===== src/rtl/lsu_pkg.sv =====
// Shared types and op-decode helpers for the load/store unit.
package lsu_pkg;

  localparam int MEMOP_WIDTH = 4;

  typedef enum logic [MEMOP_WIDTH-1:0] {
    MEM_NONE,
    MEM_LB,
    MEM_LH,
    MEM_LW,
    MEM_LD,
    MEM_LBU,
    MEM_LHU,
    MEM_LWU,
    MEM_SB,
    MEM_SH,
    MEM_SW,
    MEM_SD
  } memop_t;

  localparam logic [2:0] SIZE_B = 3'd0;
  localparam logic [2:0] SIZE_H = 3'd1;
  localparam logic [2:0] SIZE_W = 3'd2;
  localparam logic [2:0] SIZE_D = 3'd3;

  typedef enum logic [1:0] {
    ST_IDLE,
    ST_REQ,
    ST_WAIT,
    ST_DONE
  } lsu_state_t;

  function automatic logic is_load(input memop_t op);
    return op inside {MEM_LB, MEM_LH, MEM_LW, MEM_LD, MEM_LBU, MEM_LHU, MEM_LWU};
  endfunction

  function automatic logic is_store(input memop_t op);
    return op inside {MEM_SB, MEM_SH, MEM_SW, MEM_SD};
  endfunction

  function automatic logic [2:0] op_size(input memop_t op);
    case (op)
      MEM_LB, MEM_LBU, MEM_SB: op_size = SIZE_B;
      MEM_LH, MEM_LHU, MEM_SH: op_size = SIZE_H;
      MEM_LW, MEM_LWU, MEM_SW: op_size = SIZE_W;
      default:                 op_size = SIZE_D;
    endcase
  endfunction

  function automatic logic op_signed(input memop_t op);
    return op inside {MEM_LB, MEM_LH, MEM_LW};
  endfunction

endpackage


===== src/rtl/lsu_align.sv =====
// Byte-lane steering: store data/strobe placement and load extract/extend.
module lsu_align
  import lsu_pkg::*;
#(
  parameter int XLEN  = 64,
  parameter int NBYTE = XLEN / 8
) (
  input  memop_t            op,
  input  logic [2:0]        offset,
  input  logic [XLEN-1:0]   wdata,
  input  logic [XLEN-1:0]   rdata,
  output logic [XLEN-1:0]   st_data,
  output logic [NBYTE-1:0]  st_strobe,
  output logic [XLEN-1:0]   ld_data
);

  logic [5:0]         shamt;
  logic [2:0]         size;
  logic [3:0]         nbytes;
  logic [NBYTE:0]     byte_mask;
  logic [2*NBYTE-1:0] strobe_wide;
  logic [XLEN-1:0]    shifted;
  logic               sgn;

  assign shamt = {offset, 3'b000};
  assign size  = op_size(op);
  assign sgn   = op_signed(op);

  // Lanes and strobes past the 8-byte beat are simply dropped.
  always_comb begin
    st_data     = wdata << shamt;
    nbytes      = 4'd1 << size;
    byte_mask   = ((NBYTE+1)'(1) << nbytes) - (NBYTE+1)'(1);
    strobe_wide = {{NBYTE{1'b0}}, byte_mask[NBYTE-1:0]} << offset;
    st_strobe   = is_store(op) ? strobe_wide[NBYTE-1:0] : '0;
  end

  always_comb begin
    shifted = rdata >> shamt;
    case (size)
      SIZE_B:  ld_data = sgn ? XLEN'($signed(shifted[7:0]))  : XLEN'(shifted[7:0]);
      SIZE_H:  ld_data = sgn ? XLEN'($signed(shifted[15:0])) : XLEN'(shifted[15:0]);
      SIZE_W:  ld_data = sgn ? XLEN'($signed(shifted[31:0])) : XLEN'(shifted[31:0]);
      default: ld_data = shifted;
    endcase
  end

endmodule


===== src/rtl/lsu.sv =====
// Load/store stage: one bus transaction per memory op, result to writeback.
// Optional misaligned-access trap enabled by defining MISALIGN_TRAP_EN.
module lsu
  import lsu_pkg::*;
#(
  parameter int XLEN  = 64,
  parameter int NBYTE = XLEN / 8
) (
  input  logic              clk,
  input  logic              rst,
  input  logic              lsu_valid,
  input  logic [XLEN-1:0]   addr,
  input  logic [XLEN-1:0]   wdata,
  input  memop_t            mem_op,
  output logic [XLEN-1:0]   lsu_out,
  output logic              lsu_finish,
  output logic              lsu_busy,
  output logic              dreq_valid,
  output logic [XLEN-1:0]   dreq_addr,
  output logic [2:0]        dreq_size,
  output logic [NBYTE-1:0]  dreq_strobe,
  output logic [XLEN-1:0]   dreq_data,
  input  logic              dresp_addr_ok,
  input  logic              dresp_data_ok,
  input  logic [XLEN-1:0]   dresp_data
`ifdef MISALIGN_TRAP_EN
  ,
  output logic              misalign
`endif
);

  lsu_state_t        state, state_d;
  memop_t            op_q;
  logic [2:0]        off_q;
  memop_t            align_op;
  logic [2:0]        align_off;
  logic [XLEN-1:0]   st_data;
  logic [NBYTE-1:0]  st_strobe;
  logic [XLEN-1:0]   ld_data;
  logic              is_mem_in;
  logic              trap;

  assign is_mem_in = is_load(mem_op) | is_store(mem_op);

`ifdef MISALIGN_TRAP_EN
  logic [2:0] amask;
  logic       mis_q;
  assign amask    = 3'((4'd1 << op_size(mem_op)) - 4'd1);
  assign trap     = is_mem_in & (|(addr[2:0] & amask));
  assign misalign = mis_q;
`else
  assign trap = 1'b0;
`endif

  // The single aligner serves the incoming op in IDLE, the latched op afterwards.
  assign align_op  = (state == ST_IDLE) ? mem_op    : op_q;
  assign align_off = (state == ST_IDLE) ? addr[2:0] : off_q;

  lsu_align #(.XLEN(XLEN), .NBYTE(NBYTE)) u_align (
    .op        (align_op),
    .offset    (align_off),
    .wdata     (wdata),
    .rdata     (dresp_data),
    .st_data   (st_data),
    .st_strobe (st_strobe),
    .ld_data   (ld_data)
  );

  always_ff @(posedge clk or posedge rst) begin
    if (rst) state <= ST_IDLE;
    else     state <= state_d;
  end

  always_comb begin
    state_d    = state;
    lsu_finish = 1'b0;
    lsu_busy   = (state != ST_IDLE);
    dreq_valid = 1'b0;
    case (state)
      ST_IDLE: begin
        if (lsu_valid) state_d = (!is_mem_in || trap) ? ST_DONE : ST_REQ;
      end
      ST_REQ: begin
        dreq_valid = 1'b1;
        // A data_ok without addr_ok implies the address was taken as well.
        if (dresp_data_ok)      state_d = ST_DONE;
        else if (dresp_addr_ok) state_d = ST_WAIT;
      end
      ST_WAIT: begin
        if (dresp_data_ok) state_d = ST_DONE;
      end
      ST_DONE: begin
        lsu_finish = 1'b1;
        state_d    = ST_IDLE;
      end
      default: state_d = ST_IDLE;
    endcase
  end

  always_ff @(posedge clk or posedge rst) begin
    if (rst) begin
      op_q        <= MEM_NONE;
      off_q       <= '0;
      lsu_out     <= '0;
      dreq_addr   <= '0;
      dreq_size   <= '0;
      dreq_strobe <= '0;
      dreq_data   <= '0;
`ifdef MISALIGN_TRAP_EN
      mis_q       <= 1'b0;
`endif
    end else begin
      case (state)
        ST_IDLE: begin
          if (lsu_valid) begin
            op_q  <= mem_op;
            off_q <= addr[2:0];
`ifdef MISALIGN_TRAP_EN
            mis_q <= trap;
`endif
            if (!is_mem_in || trap) begin
              lsu_out <= addr;
            end else begin
              dreq_addr   <= {addr[XLEN-1:3], 3'b000};
              dreq_size   <= op_size(mem_op);
              dreq_strobe <= st_strobe;
              dreq_data   <= st_data;
            end
          end
        end
        ST_REQ, ST_WAIT: begin
          if (dresp_data_ok) lsu_out <= is_load(op_q) ? ld_data : '0;
        end
        ST_DONE: begin
`ifdef MISALIGN_TRAP_EN
          mis_q <= 1'b0;
`endif
        end
        default: ;
      endcase
    end
  end

endmodule

===== config.mk =====
export PLATFORM = ihp-sg13g2
export DESIGN_NAME = lsu
export DESIGN_NICKNAME = d
export VERILOG_FILES = /design/src/rtl/lsu_pkg.sv /design/src/rtl/lsu_align.sv /design/src/rtl/lsu.sv
export SDC_FILE = /design/constraint.sdc
export NUM_CORES = 1
export LEC_CHECK = 0
export ABC_AREA = 1
export ABC_CLOCK_PERIOD_IN_PS = 6700
export BUFFER_PORTS_ARGS = -buffer_cell sg13g2_buf_2
export CELL_PAD_IN_SITES_DETAIL_PLACEMENT = 1
export CELL_PAD_IN_SITES_GLOBAL_PLACEMENT = 2
export CORE_ASPECT_RATIO = 1.25
export CORE_MARGIN = 17
export CORE_UTILIZATION = 35
export CTS_CLUSTER_SIZE = 5
export DETAILED_ROUTE_END_ITERATION = 10
export MAX_ROUTING_LAYER = Metal4
export PLACE_DENSITY_LB_ADDON = 0.3
export SLEW_MARGIN = 20
export SYNTH_ARGS = -nofsm -noshare
export SYNTH_HDL_FRONTEND = slang
export SYNTH_SLANG_ARGS = --single-unit

===== constraint.sdc =====
create_clock -name clk -period 6.7 [get_ports clk]
set_input_delay 0.335 -clock clk [delete_from_list [all_inputs] [get_ports clk]]
set_output_delay 0.335 -clock clk [all_outputs]
set_load 0.005 [all_outputs]

===== ihp-sg13g2_excerpts/config.mk =====
# From ihp-sg13g2/config.mk (excerpt)
# A value set with ?= is a default, which the design's own settings replace.
export DONT_USE_CELLS += \
sg13g2_lgcp_1 \
sg13g2_sighold \
sg13g2_slgcp_1 \
sg13g2_dfrbp_2
export MIN_ROUTING_LAYER    ?= Metal2
export MAX_ROUTING_LAYER    ?= Metal5

===== ihp-sg13g2_excerpts/tech.lef =====
# From ihp-sg13g2/lef/sg13g2_tech.lef (excerpt)
LAYER Metal1
  TYPE ROUTING ;
  DIRECTION HORIZONTAL ;
  PITCH 0.42 ;
  WIDTH 0.16 ;
END Metal1
LAYER Metal2
  TYPE ROUTING ;
  DIRECTION VERTICAL ;
  PITCH 0.48 ;
  WIDTH 0.20 ;
END Metal2
LAYER Metal3
  TYPE ROUTING ;
  DIRECTION HORIZONTAL ;
  PITCH 0.42 ;
  WIDTH 0.20 ;
END Metal3
LAYER Metal4
  TYPE ROUTING ;
  DIRECTION VERTICAL ;
  PITCH 0.48 ;
  WIDTH 0.20 ;
END Metal4
LAYER Metal5
  TYPE ROUTING ;
  DIRECTION HORIZONTAL ;
  PITCH 0.42 ;
  WIDTH 0.20 ;
END Metal5
# From ihp-sg13g2/lef/sg13g2_stdcell.lef (excerpt)
SITE CoreSite
  CLASS CORE ;
  SIZE 0.48 BY 3.78 ;
END CoreSite

===== ihp-sg13g2_excerpts/setRC.tcl =====
# From ihp-sg13g2/setRC.tcl (excerpt)
# kohm/um and pF/um, for estimates until the routed wires are extracted.
set_layer_rc -layer Metal2 -resistance 2.53519E-03 -capacitance 1.69121E-04
set_layer_rc -layer Metal3 -resistance 1.54329E-03 -capacitance 1.82832E-04
set_layer_rc -layer Metal4 -resistance 6.31424E-04 -capacitance 1.66454E-04
set_layer_rc -layer Metal5 -resistance 6.84051E-04 -capacitance 8.57431E-05
set_wire_rc -signal -resistance 2.07259E-03 -capacitance 1.73072E-04
set_wire_rc -clock -resistance 2.48603E-03 -capacitance 1.44812E-04

===== ihp-sg13g2_excerpts/cells.lib =====
/* Parts of the Liberty data used for synthesis and timing (excerpt, values as in the source). It
   holds, for a selection of cell families, the type with the most instances after synthesis. Some
   cells of the worst setup path after layout are included. Delay tables are given for some arcs of
   that path. The other tables are samples, cut to their first index points. Other cells, attributes
   and tables are omitted. */
/* ihp-sg13g2/lib/sg13g2_stdcell_typ_1p20V_25C.lib */
library (sg13g2_stdcell_typ_1p20V_25C) {
  delay_model : table_lookup;
  capacitive_load_unit (1,pf);
  leakage_power_unit : "1pW";
  time_unit : "1ns";
  voltage_unit : "1V";
  nom_temperature : 25;
  nom_voltage : 1.2;
  operating_conditions (sg13g2_stdcell_typ_1p20V_25C) {
    process : 1;
    temperature : 25;
    voltage : 1.2;
  }
  power_lut_template (POWER_7x7ds1) {
    variable_1 : input_transition_time;
    variable_2 : total_output_net_capacitance;
  }
  lu_table_template (TIMING_DELAY_7x7ds1) {
    variable_1 : input_net_transition;
    variable_2 : total_output_net_capacitance;
  }
  power_lut_template (passive_POWER_7x1ds1) {
    variable_1 : input_transition_time;
  }
  cell (sg13g2_buf_1) {
    area : 7.2576;
    pin (X) {
      direction : "output";
      function : "A";
      timing () {
        related_pin : "A";
        timing_sense : positive_unate;
        timing_type : combinational;
        cell_rise (TIMING_DELAY_7x7ds1) {
          index_1 ("0.0186, 0.0966, 0.174, 0.3294, 0.6408, 1.263, 2.5074");
          index_2 ("0.001, 0.0234, 0.039, 0.0648, 0.108, 0.18, 0.3");
          values ( \
            "0.0497009, 0.115315, 0.158891, 0.230819, 0.350969, 0.551218, 0.884669", \
            "0.0829743, 0.149228, 0.192875, 0.26469, 0.385024, 0.585176, 0.91895", \
            "0.103788, 0.170779, 0.214343, 0.286279, 0.406452, 0.606907, 0.940268", \
            "0.132908, 0.202704, 0.246186, 0.317797, 0.437829, 0.63809, 0.971759", \
            "0.172056, 0.249008, 0.292117, 0.363637, 0.483223, 0.683356, 1.01661", \
            "0.224761, 0.315172, 0.358203, 0.429152, 0.5489, 0.747993, 1.08054", \
            "0.295565, 0.406667, 0.45348, 0.525325, 0.64542, 0.845755, 1.1786" \
          );
        }
      }
    }
    pin (A) {
      direction : "input";
      capacitance : 0.00226339;
    }
  }
  cell (sg13g2_dfrbpq_1) {
    area : 48.9888;
    cell_leakage_power : 510.516;
    pin (Q) {
      direction : "output";
      function : "IQ";
    }
    pin (CLK) {
      direction : "input";
      capacitance : 0.00276968;
      internal_power () {
        rise_power (passive_POWER_7x1ds1) {
          index_1 ("0.0186, 0.0966");
          values ( \
            "0.0110468, 0.0106605" \
          );
        }
      }
    }
    pin (D) {
      direction : "input";
      capacitance : 0.00141962;
    }
    pin (RESET_B) {
      direction : "input";
      capacitance : 0.00508666;
    }
    ff (IQ,IQN) {
      clear : "RESET_B'";
      clocked_on : "CLK";
      next_state : "D";
    }
  }
  cell (sg13g2_nand2_1) {
    area : 7.2576;
    cell_leakage_power : 81.2456;
    pin (Y) {
      direction : "output";
      function : "!(A*B)";
      internal_power () {
        related_pin : "B";
        rise_power (POWER_7x7ds1) {
          index_1 ("0.0186, 0.0966");
          index_2 ("0.001, 0.0234, 0.039");
          values ( \
            "0.00191815, 0.00206323, 0.00203896", \
            "0.00176814, 0.00192937, 0.00193448" \
          );
        }
      }
    }
    pin (A) {
      direction : "input";
      capacitance : 0.00288593;
    }
    pin (B) {
      direction : "input";
      capacitance : 0.00297812;
    }
  }
  cell (sg13g2_nand2_2) {
    area : 10.8864;
    pin (Y) {
      direction : "output";
      function : "!(A*B)";
      timing () {
        related_pin : "A";
        timing_sense : negative_unate;
        timing_type : combinational;
        cell_fall (TIMING_DELAY_7x7ds1) {
          index_1 ("0.0186, 0.0966, 0.174, 0.3294, 0.6408, 1.263, 2.5074");
          index_2 ("0.001, 0.0468, 0.078, 0.1296, 0.216, 0.36, 0.6");
          values ( \
            "0.027759, 0.128487, 0.194985, 0.3049, 0.488909, 0.795165, 1.30555", \
            "0.0486642, 0.169885, 0.237191, 0.347275, 0.531201, 0.837848, 1.34838", \
            "0.0604594, 0.205843, 0.277278, 0.388975, 0.572965, 0.879277, 1.39052", \
            "0.0763355, 0.262417, 0.345925, 0.467489, 0.655471, 0.962134, 1.4726", \
            "0.099341, 0.346731, 0.452737, 0.598365, 0.809961, 1.12933, 1.64114", \
            "0.131764, 0.467953, 0.607116, 0.796369, 1.05556, 1.42464, 1.97195", \
            "0.178595, 0.631576, 0.82412, 1.07624, 1.41814, 1.88283, 2.53313" \
          );
        }
      }
    }
    pin (A) {
      direction : "input";
      capacitance : 0.00559162;
    }
    pin (B) {
      direction : "input";
      capacitance : 0.00571313;
    }
  }
  cell (sg13g2_nor2_2) {
    area : 10.8864;
    pin (Y) {
      direction : "output";
      function : "!(A+B)";
      timing () {
        related_pin : "A";
        timing_sense : negative_unate;
        timing_type : combinational;
        cell_rise (TIMING_DELAY_7x7ds1) {
          index_1 ("0.0186, 0.0966, 0.174, 0.3294, 0.6408, 1.263, 2.5074");
          index_2 ("0.001, 0.0234, 0.039, 0.0648, 0.108, 0.18, 0.3");
          values ( \
            "0.0393946, 0.106203, 0.15156, 0.226241, 0.351065, 0.55913, 0.905332", \
            "0.0627281, 0.136898, 0.183051, 0.258155, 0.383367, 0.591488, 0.938075", \
            "0.0745904, 0.16073, 0.209575, 0.286174, 0.411712, 0.620061, 0.966714", \
            "0.0886413, 0.198483, 0.254663, 0.338018, 0.468399, 0.678387, 1.02547", \
            "0.103554, 0.253653, 0.325128, 0.424193, 0.570256, 0.792368, 1.14477", \
            "0.12346, 0.326083, 0.422011, 0.551189, 0.728166, 0.984079, 1.36435", \
            "0.151259, 0.4223, 0.551574, 0.725507, 0.961217, 1.27751, 1.72753" \
          );
        }
      }
    }
    pin (A) {
      direction : "input";
      capacitance : 0.00580332;
    }
    pin (B) {
      direction : "input";
      capacitance : 0.00560432;
    }
  }
  cell (sg13g2_o21ai_1) {
    area : 9.072;
    cell_leakage_power : 126.64;
    pin (Y) {
      direction : "output";
      function : "!((A1+A2)*B1)";
    }
    pin (A1) {
      direction : "input";
      capacitance : 0.00337155;
    }
    pin (A2) {
      direction : "input";
      capacitance : 0.0033406;
    }
    pin (B1) {
      direction : "input";
      capacitance : 0.00320963;
    }
  }
}

# Yosys cells after proc, flatten, opt, wreduce, memory -nomap -nowiden
# Memory sizes are Yosys's and may differ from the RTL's. A register that Yosys moved wholly into a read port is not among the register bits.
# Cells that the tools add are included.
classes:
  n_addsub: 1
  mul: 0
  div: 0
  order_cmp: 0
  n_eq_ne: 35
  n_shift: 5
  mux: 20
  bitwise: 1
  n_reduce_logical: 14
op_table:
  columns: ["cell", "n"]
  rows:
  - ["$mux 64", 7]
  - ["$pmux 64 s3", 1]
  - ["$pmux 64 s2", 1]
  - ["$shl 64x6->64", 1]
  - ["$shr 64x6->64", 1]
  - ["$eq 4x3->1 const B", 8]
  - ["$eq 4x4->1 const B", 8]
  - ["$eq 4x2->1 const B", 6]
  - ["$reduce_bool 7->1", 2]
  - ["$eq 4x1->1 const B", 3]
  - ["$mux 2", 5]
  - ["$mux 8", 1]
  - ["$ne 2x2->1 const B", 4]
  - ["$pmux 2 s4", 1]
  - ["$reduce_bool 4->1", 2]
  - ["$shl 1x4->8 const A", 1]
  - ["$shl 8x3->8", 1]
  - ["$sub 8x2->8 const B", 1]
  - ["$reduce_and 3->1", 2]
  - ["$eq 2x2->1 const B", 2]
  - ["$mux 4", 1]
  - ["$reduce_and 4->1", 1]
  - ["$reduce_bool 2->1", 2]
  - ["$shl 1x3->4 const A", 1]
  - ["12 further kinds", 13]
word_totals:
  ff_bits: 209
  latch_bits: 0
  ramBits: 0
  mem_bits_ro: 64
  output_inout_bits: 206
  wordCells: 86
  memories: 2
memory_table:
  columns: ["memory", "words", "word_bits", "rd", "rd_ports_with_merged_regs", "write_ports", "line_no", "text"]
  rows:
  - ["(no name shown)", 16, 2, 1, 1, 0, "lsu_pkg.sv:42", "case (op)"]
  - ["(no name shown)", 16, 2, 1, 0, 0, "lsu_pkg.sv:42", null]

# Depth between registers and ports, before layout
depth:
  depth_word: 9
  depth_mapped: 19
  depth_no_buf: 14

# Cells and area by module
# Synthesis repeated with hierarchy kept, for this count alone.
hier_totals:
  cells_unflattened: 1756
  hier_area_um2: 24803.9
modules_own_cells:
  columns: ["module", "instances", "cells_per_inst", "area_each_um2", "seq_area_each_um2"]
  rows:
  - ["lsu", 1, 931, 17536.1, 10189.7]
  - ["lsu_align", 1, 825, 7267.8, 0.0]

# Least setup slack after synthesis
# No wires, ideal clock.
synth_timing:
  kind: "input -> register"
  startpoint: "input addr[0]"
  endpoint: "register lsu_out[55]"
  setup_ns: 0.122
  arrival_ns: 1.433
  required_time_ns: 6.578
  setup_slack_ns: 5.145
  cell_stages: 17
  cell_sequence: "inv_1 > nand2_2 > nand2_2 > buf_8 > nand2_1 > nand3_1 > nand3_1 > nand3_1 > buf_4 > nand2_2 > buf_8 > nor2b_2 > buf_8 > buf_8 > nand2_1 > nand2_2 > a21oi_2"
synth_via:
  elab_chain_len: 7
synth_lines:
  columns: ["element", "line_no", "text"]
  rows:
  - ["start, declared", "lsu.sv:12", "input logic [XLEN-1:0] addr,"]
  - ["$mux 3 *", "lsu.sv:57", "assign align_off = (state == ST_IDLE) ? addr[2:0] : off_q;"]
  - ["$shr 64x6->64 *", "lsu_align.sv:39", "shifted = rdata >> shamt;"]
  - ["$mux 64, on equally long branches", "lsu_align.sv:43, lsu_align.sv:41, lsu_align.sv:42", null]
  - ["$pmux 64 s3 *", "lsu_align.sv:40", "case (size)"]
  - ["$mux 64 * (2 in a row)", "lsu.sv:132", "if (dresp_data_ok) lsu_out <= is_load(op_q) ? ld_data : '0;"]
  - ["$pmux 64 s2 *", "lsu.sv:113", "case (state)"]
  - ["end signal, assigned", "lsu.sv:122", "lsu_out <= addr;"]
  - ["end signal, assigned", "lsu.sv:132", null]
  - ["end, declared", "lsu.sv:15", "output logic [XLEN-1:0] lsu_out,"]
# Every way passes the cells marked *; elsewhere a longest branch is shown, timed or not. The select of a mux whose other input is x is not followed.
# A chain may end at the register's enable or synchronous reset.

# Worst setup path in the final report
layout_timing:
  startpoint: "register state[0]"
  endpoint: "register dreq_data[60]"
layout_via:
  elab_chain_len: 3
layout_lines:
  columns: ["element", "line_no", "text"]
  rows:
  - ["start, declared", "lsu.sv:32", "lsu_state_t state, state_d;"]
  - ["start signal, assigned", "lsu.sv:71", "else state <= state_d;"]
  - ["$logic_not 2->1 *", "lsu.sv:57, lsu.sv:113", null]
  - ["$mux 3", "lsu.sv:57", null]
  - ["$shl 64x6->64", "lsu_align.sv:31", "st_data = wdata << shamt;"]
  - ["end signal, assigned", "lsu.sv:127", "dreq_data <= st_data;"]
  - ["end, declared", "lsu.sv:22", "output logic [XLEN-1:0] dreq_data,"]
# Every way passes the cells marked *; elsewhere a longest branch is shown, timed or not.

# Use of the excerpt's cells after synthesis
synth_cell_usage:
  columns: ["cell_type", "n", "total_area_um2"]
  rows:
  - ["nand2_1", 323, 2344.2]
  - ["o21ai_1", 212, 1923.3]
  - ["dfrbpq_1", 208, 10189.7]
  - ["buf_1", 71, 515.3]
  - ["nand2_2", 39, 424.6]
  - ["nor2_2", 6, 65.3]
  - ["other types (26)", 710, 6926.5]
  - ["total", 1569, 22388.8]

# Worst setup path after layout, arc by arc
# With extracted wires. A load is pins plus wire; the timer also models wire resistance, so a delay can differ from the table's value at that load.
layout_path_start:
  kind: "register -> register"
  launch_clk_at_ns: 0.2658
layout_arcs:
  columns: ["cell_type", "pins", "edge_in_out", "wire_delay_in_ns", "in_slew_ns", "fanout", "load_cap_pF", "arc_delay_ns", "t_out_ns"]
  rows:
  - ["dfrbpq_1", "CLK to Q", "rise to fall", 0.0000, 0.0212, 4, 0.0214, 0.2052, 0.4709]
  - ["nor2_2", "A to Y", "fall to rise", 0.0003, 0.0732, 2, 0.0131, 0.0944, 0.5656]
  - ["buf_1", "A to X", "rise to rise", 0.0002, 0.0754, 8, 0.0461, 0.2030, 0.7688]
  - ["buf_1", "A to X", "rise to rise", 0.0007, 0.1925, 8, 0.0398, 0.2200, 0.9895]
  - ["nand2_2", "A to Y", "rise to fall", 0.0006, 0.1680, 4, 0.0185, 0.1144, 1.1044]
  - ["nand2_2", "B to Y", "fall to rise", 0.0001, 0.0881, 8, 0.0345, 0.1063, 1.2108]
  - ["buf_1", "A to X", "rise to rise", 0.0002, 0.0910, 7, 0.0344, 0.1771, 1.3882]
  - ["buf_1", "A to X", "rise to rise", 0.0006, 0.1456, 8, 0.0373, 0.2014, 1.5901]
  - ["buf_1", "A to X", "rise to rise", 0.0004, 0.1578, 8, 0.0466, 0.2303, 1.8209]
  - ["buf_1", "A to X", "rise to rise", 0.0013, 0.1950, 8, 0.0435, 0.2307, 2.0528]
  - ["buf_1", "A to X", "rise to rise", 0.0011, 0.1828, 7, 0.0341, 0.2024, 2.2564]
  - ["o21ai_1", "A2 to Y", "rise to fall", 0.0002, 0.1451, 2, 0.0084, 0.1090, 2.3655]
  - ["o21ai_1", "A2 to Y", "fall to rise", 0.0000, 0.0710, 2, 0.0295, 0.2820, 2.6476]
  - ["nand2b_1", "A_N to Y", "rise to rise", 0.0012, 0.3142, 1, 0.0042, 0.1430, 2.7917]
  - ["nand3_1", "B to Y", "rise to fall", 0.0000, 0.0507, 1, 0.0027, 0.0748, 2.8665]
layout_capture:
  arrival_ns: 2.8666
  required_time_ns: 6.8424
  setup_slack_ns: 3.9758

==> flow_metrics.tcl <==
set metrics [dict create \
    wl_per_cell_um 37.2 \
    io_buffers 402 \
    max_freq_mhz 367 \
    antenna_found_initial 0 \
    syn_inst 1569 \
    num_antenna_cells 0 \
    fillCellCount 4523 \
    cp_cell_sequence "nor2_2 -> buf_1 -> buf_1 -> nand2_2 -> nand2_2 -> buf_1 -> buf_1 -> buf_1 -> buf_1 -> buf_1 -> o21ai_1 -> o21ai_1 -> nand2b_1 -> nand3_1" \
    area_growth_pct 28.7 \
    drv_slew 0 \
    peakVddDrop_mv 3.42 \
    cpMostUsedCell "buf_1" \
    cts_inserted_buffers 51 \
    cap_violations 0 \
    hold_path_class "input port to flip-flop" \
    skew_ns 0.00637 \
    powerDensity_nw_per_um2 277 \
    pre_cts_slack_ns 3.96 \
    crit_path_end_kind "flip-flop" \
    dr_wl_metal4_um 2600 \
    ctsHoldBuffers 0 \
    dp_hpwl_um 66300 \
    grt_pass1_wl_um 111000 \
    drt_iter0_drc 948 \
    synth_top_area_cell "dfrbpq_1" \
    die_x_um 260 \
    fin_setup_tns_ns 0 \
    whs_endpoint "dreq_addr[38]" \
    required_ns 6.84 \
    drc_errors 0 \
    ys.flop_type "dfrbpq_1" \
    place.gp.congestion 0.747 \
    cts_buffer_depth 3 \
    path_class "flip-flop to flip-flop" \
    pin_count 407 \
    track_usage_pct 16.8 \
    synth.top_cell.area_share_pct 45.5 \
    drt_wl_total_um 77900 \
    placementRows 74 \
    reg2regPathDepth 14 \
    dp.cells 2039 \
    ys.warnings.count 1 \
    cts.sinks 208 \
    r2r_start "state[0]" \
    drive_gt1_share_pct 25.8 \
    drt_first_pass_iters 4 \
    cpMaxStageDelayCell "o21ai_1" \
    synth_cell_types 32 \
    power_w 0.00798 \
    clkLatencyLatePin_ns 0.27 \
    synthesis.area_um2 22400 \
    whs_ns 0.269 \
    final_cells 2097 \
    cts_resized 0 \
    cp-start-kind "flip-flop" \
    gr-total-overflow 0 \
    hp-start "addr[38]" \
    yosysMostFrequentCell "nand2_1" \
    cts.clk_slew.worst_paths_ns 0.02 \
    wl_metal2_um 41700 \
    die_h_um 317 \
    postRouteAntennaNets 0 \
    critPathMaxStageDelay_ns 0.28 \
    ctsHtreeMaxLevel 3 \
    maxSlewHeadroom_pct 78.2 \
    initial_utilization_pct 35.5 \
    layout.nets 2293 \
    grt_max_degree 9 \
    tightestPinTransition_ns 0.545 \
    synth_common_cells "nand2_1, o21ai_1, dfrbpq_1" \
    cts_root_buffer "buf_16" \
    rsz0062_at_grt "false" \
    p_leak_nw 2140 \
    taps 0 \
    drv_fanout 0 \
    dieArea_um2 82400 \
    fin_crit_sh_pct 40.7 \
    outcome "finished clean" \
    reg2reg_slack_ns 3.98 \
    final-setup-viol-count 0 \
    vias_per_cell 6.23 \
    grt_pass1_vias 13700 \
    cts_setup_buffers 0 \
    worst_slack_ns 3.98 \
    hold_path_depth 2 \
    metal3WireLength_um 33600 \
    core_area_um2 63100 \
    syn_area_per_cell_um2 14.3 \
    timing.rr.end "dreq_data[60]" \
    cts_tree "built" \
    ys_seq_elements 208 \
    synth_area_leaders "dfrbpq_1, nand2_1, o21ai_1, a21oi_1, mux2_1" \
    finalHoldViolCount 0 \
    seq_area_frac_synth_pct 45.5 \
    vias 13100 \
    arrival_ns 2.87 \
    finalCriticalPeriod_ns 2.72 \
    worstPathMaxFanout 8 \
]
==> sequential cells by signal, indices dropped and copies added, names as in the netlist <==
signal,flops
dreq_strobe,8
dreq_size,2
dreq_data,64
op_q,4
off_q,3
dreq_addr,61
lsu_out,64
state,2
==> power breakdown <==
group | total (W) | switching (W) | internal [W]
Sequential | 0.00276 | 0.000228 | 0.00253
Combinational | 0.00352 | 0.00228 | 0.00124
Clock | 0.00171 | 0.000476 | 0.00123
==> layer usage <==
| layer | up-vias | share of wire (%) | GRT usage (%) |
|---|---|---|---|
| Metal3 | 306 | 43 | 18.2 |
| Metal2 | 6342 | 54 | 31.7 |
| Metal1 | 6424 | - | - |
| Metal4 | 0 | 3.3 | 0.155 |
| Metal5 | - | 0 | - |
==> cell families (layout without fill, tap and decap cells) <==
group                  after synthesis  after routing  synth area share (%)
muxes                               61             61                  4.94
buffers and inverters              260            785                  8.66
DFF                                208            208                  45.5
other                                1              4                0.0324
AOI/OAI and AO/OA                  455            455                  20.0
and+or+nand+nor                    584            584                  20.9
==> worst max-delay path by stage <==
| stage | startpoint | endpoint | slack, ns | depth (start not counted) |
|---|---|---|---|---|
| after floorplan | rst | dreq_addr[10] | 2.63 | 1 |
| after global placement | state[0] | lsu_out[24] | 4.09 | 11 |
| after detailed placement | mem_op[3] | dreq_addr[7] | 3.96 | 13 |
| after CTS | state[0] | dreq_data[46] | 4.03 | 15 |
| after global routing | state[0] | lsu_out[58] | 3.72 | 18 |
| final | state[0] | dreq_data[60] | 3.98 | 14 |
==> layout make-up <==
class / instances / area (µm²) / area share (%)
inverters: 141 / 775 / 2.69
clock inverters: 1 / 7.26 / 0.0252
tie cells: 4 / 29.0 / 0.101
flip-flops and latches: 208 / 10200 / 35.4
repair buffers: 586 / 4980 / 17.3
clock buffers: 57 / 2590 / 8.97
multi-input cells: 1100 / 10300 / 35.6
==> critical path, delay by kind of cell, from the launching register on <==
| family | cells | cell delay [ns] |
|---|---|---|
| flops | 1 | 0.21 |
| buf+inv | 7 | 1.46 |
| simple gates | 5 | 0.52 |
| compound gates | 2 | 0.39 |
==> cells in the final DEF (no fill, tap or decap), types with 47 or more instances in the layout <==
| master | n |
|---|---|
| buf_2 | 402 |
| a21oi_1 | 130 |
| dfrbpq_1 | 208 |
| buf_1 | 184 |
| nand2_1 | 323 |
| mux2_1 | 61 |
| nand3_1 | 47 |
| buf_16 | 57 |
| inv_1 | 139 |
| nor2_1 | 87 |
| a22oi_1 | 71 |
| o21ai_1 | 212 |
==> per-stage QoR <==
| step | instance area (µm²) | util (%) |
|---|---|---|
| 6_report | 28800 | 45.7 |
| 5_1_grt | 28800 | 45.7 |
| 4_1_cts | 28800 | 45.7 |
| 3_5_place_dp | 26200 | 41.6 |
| 3_3_place_gp | 26200 | 41.6 |
| 2_1_floorplan | 22400 | - |
No activity file was read; power rests on OpenSTA's default activity.
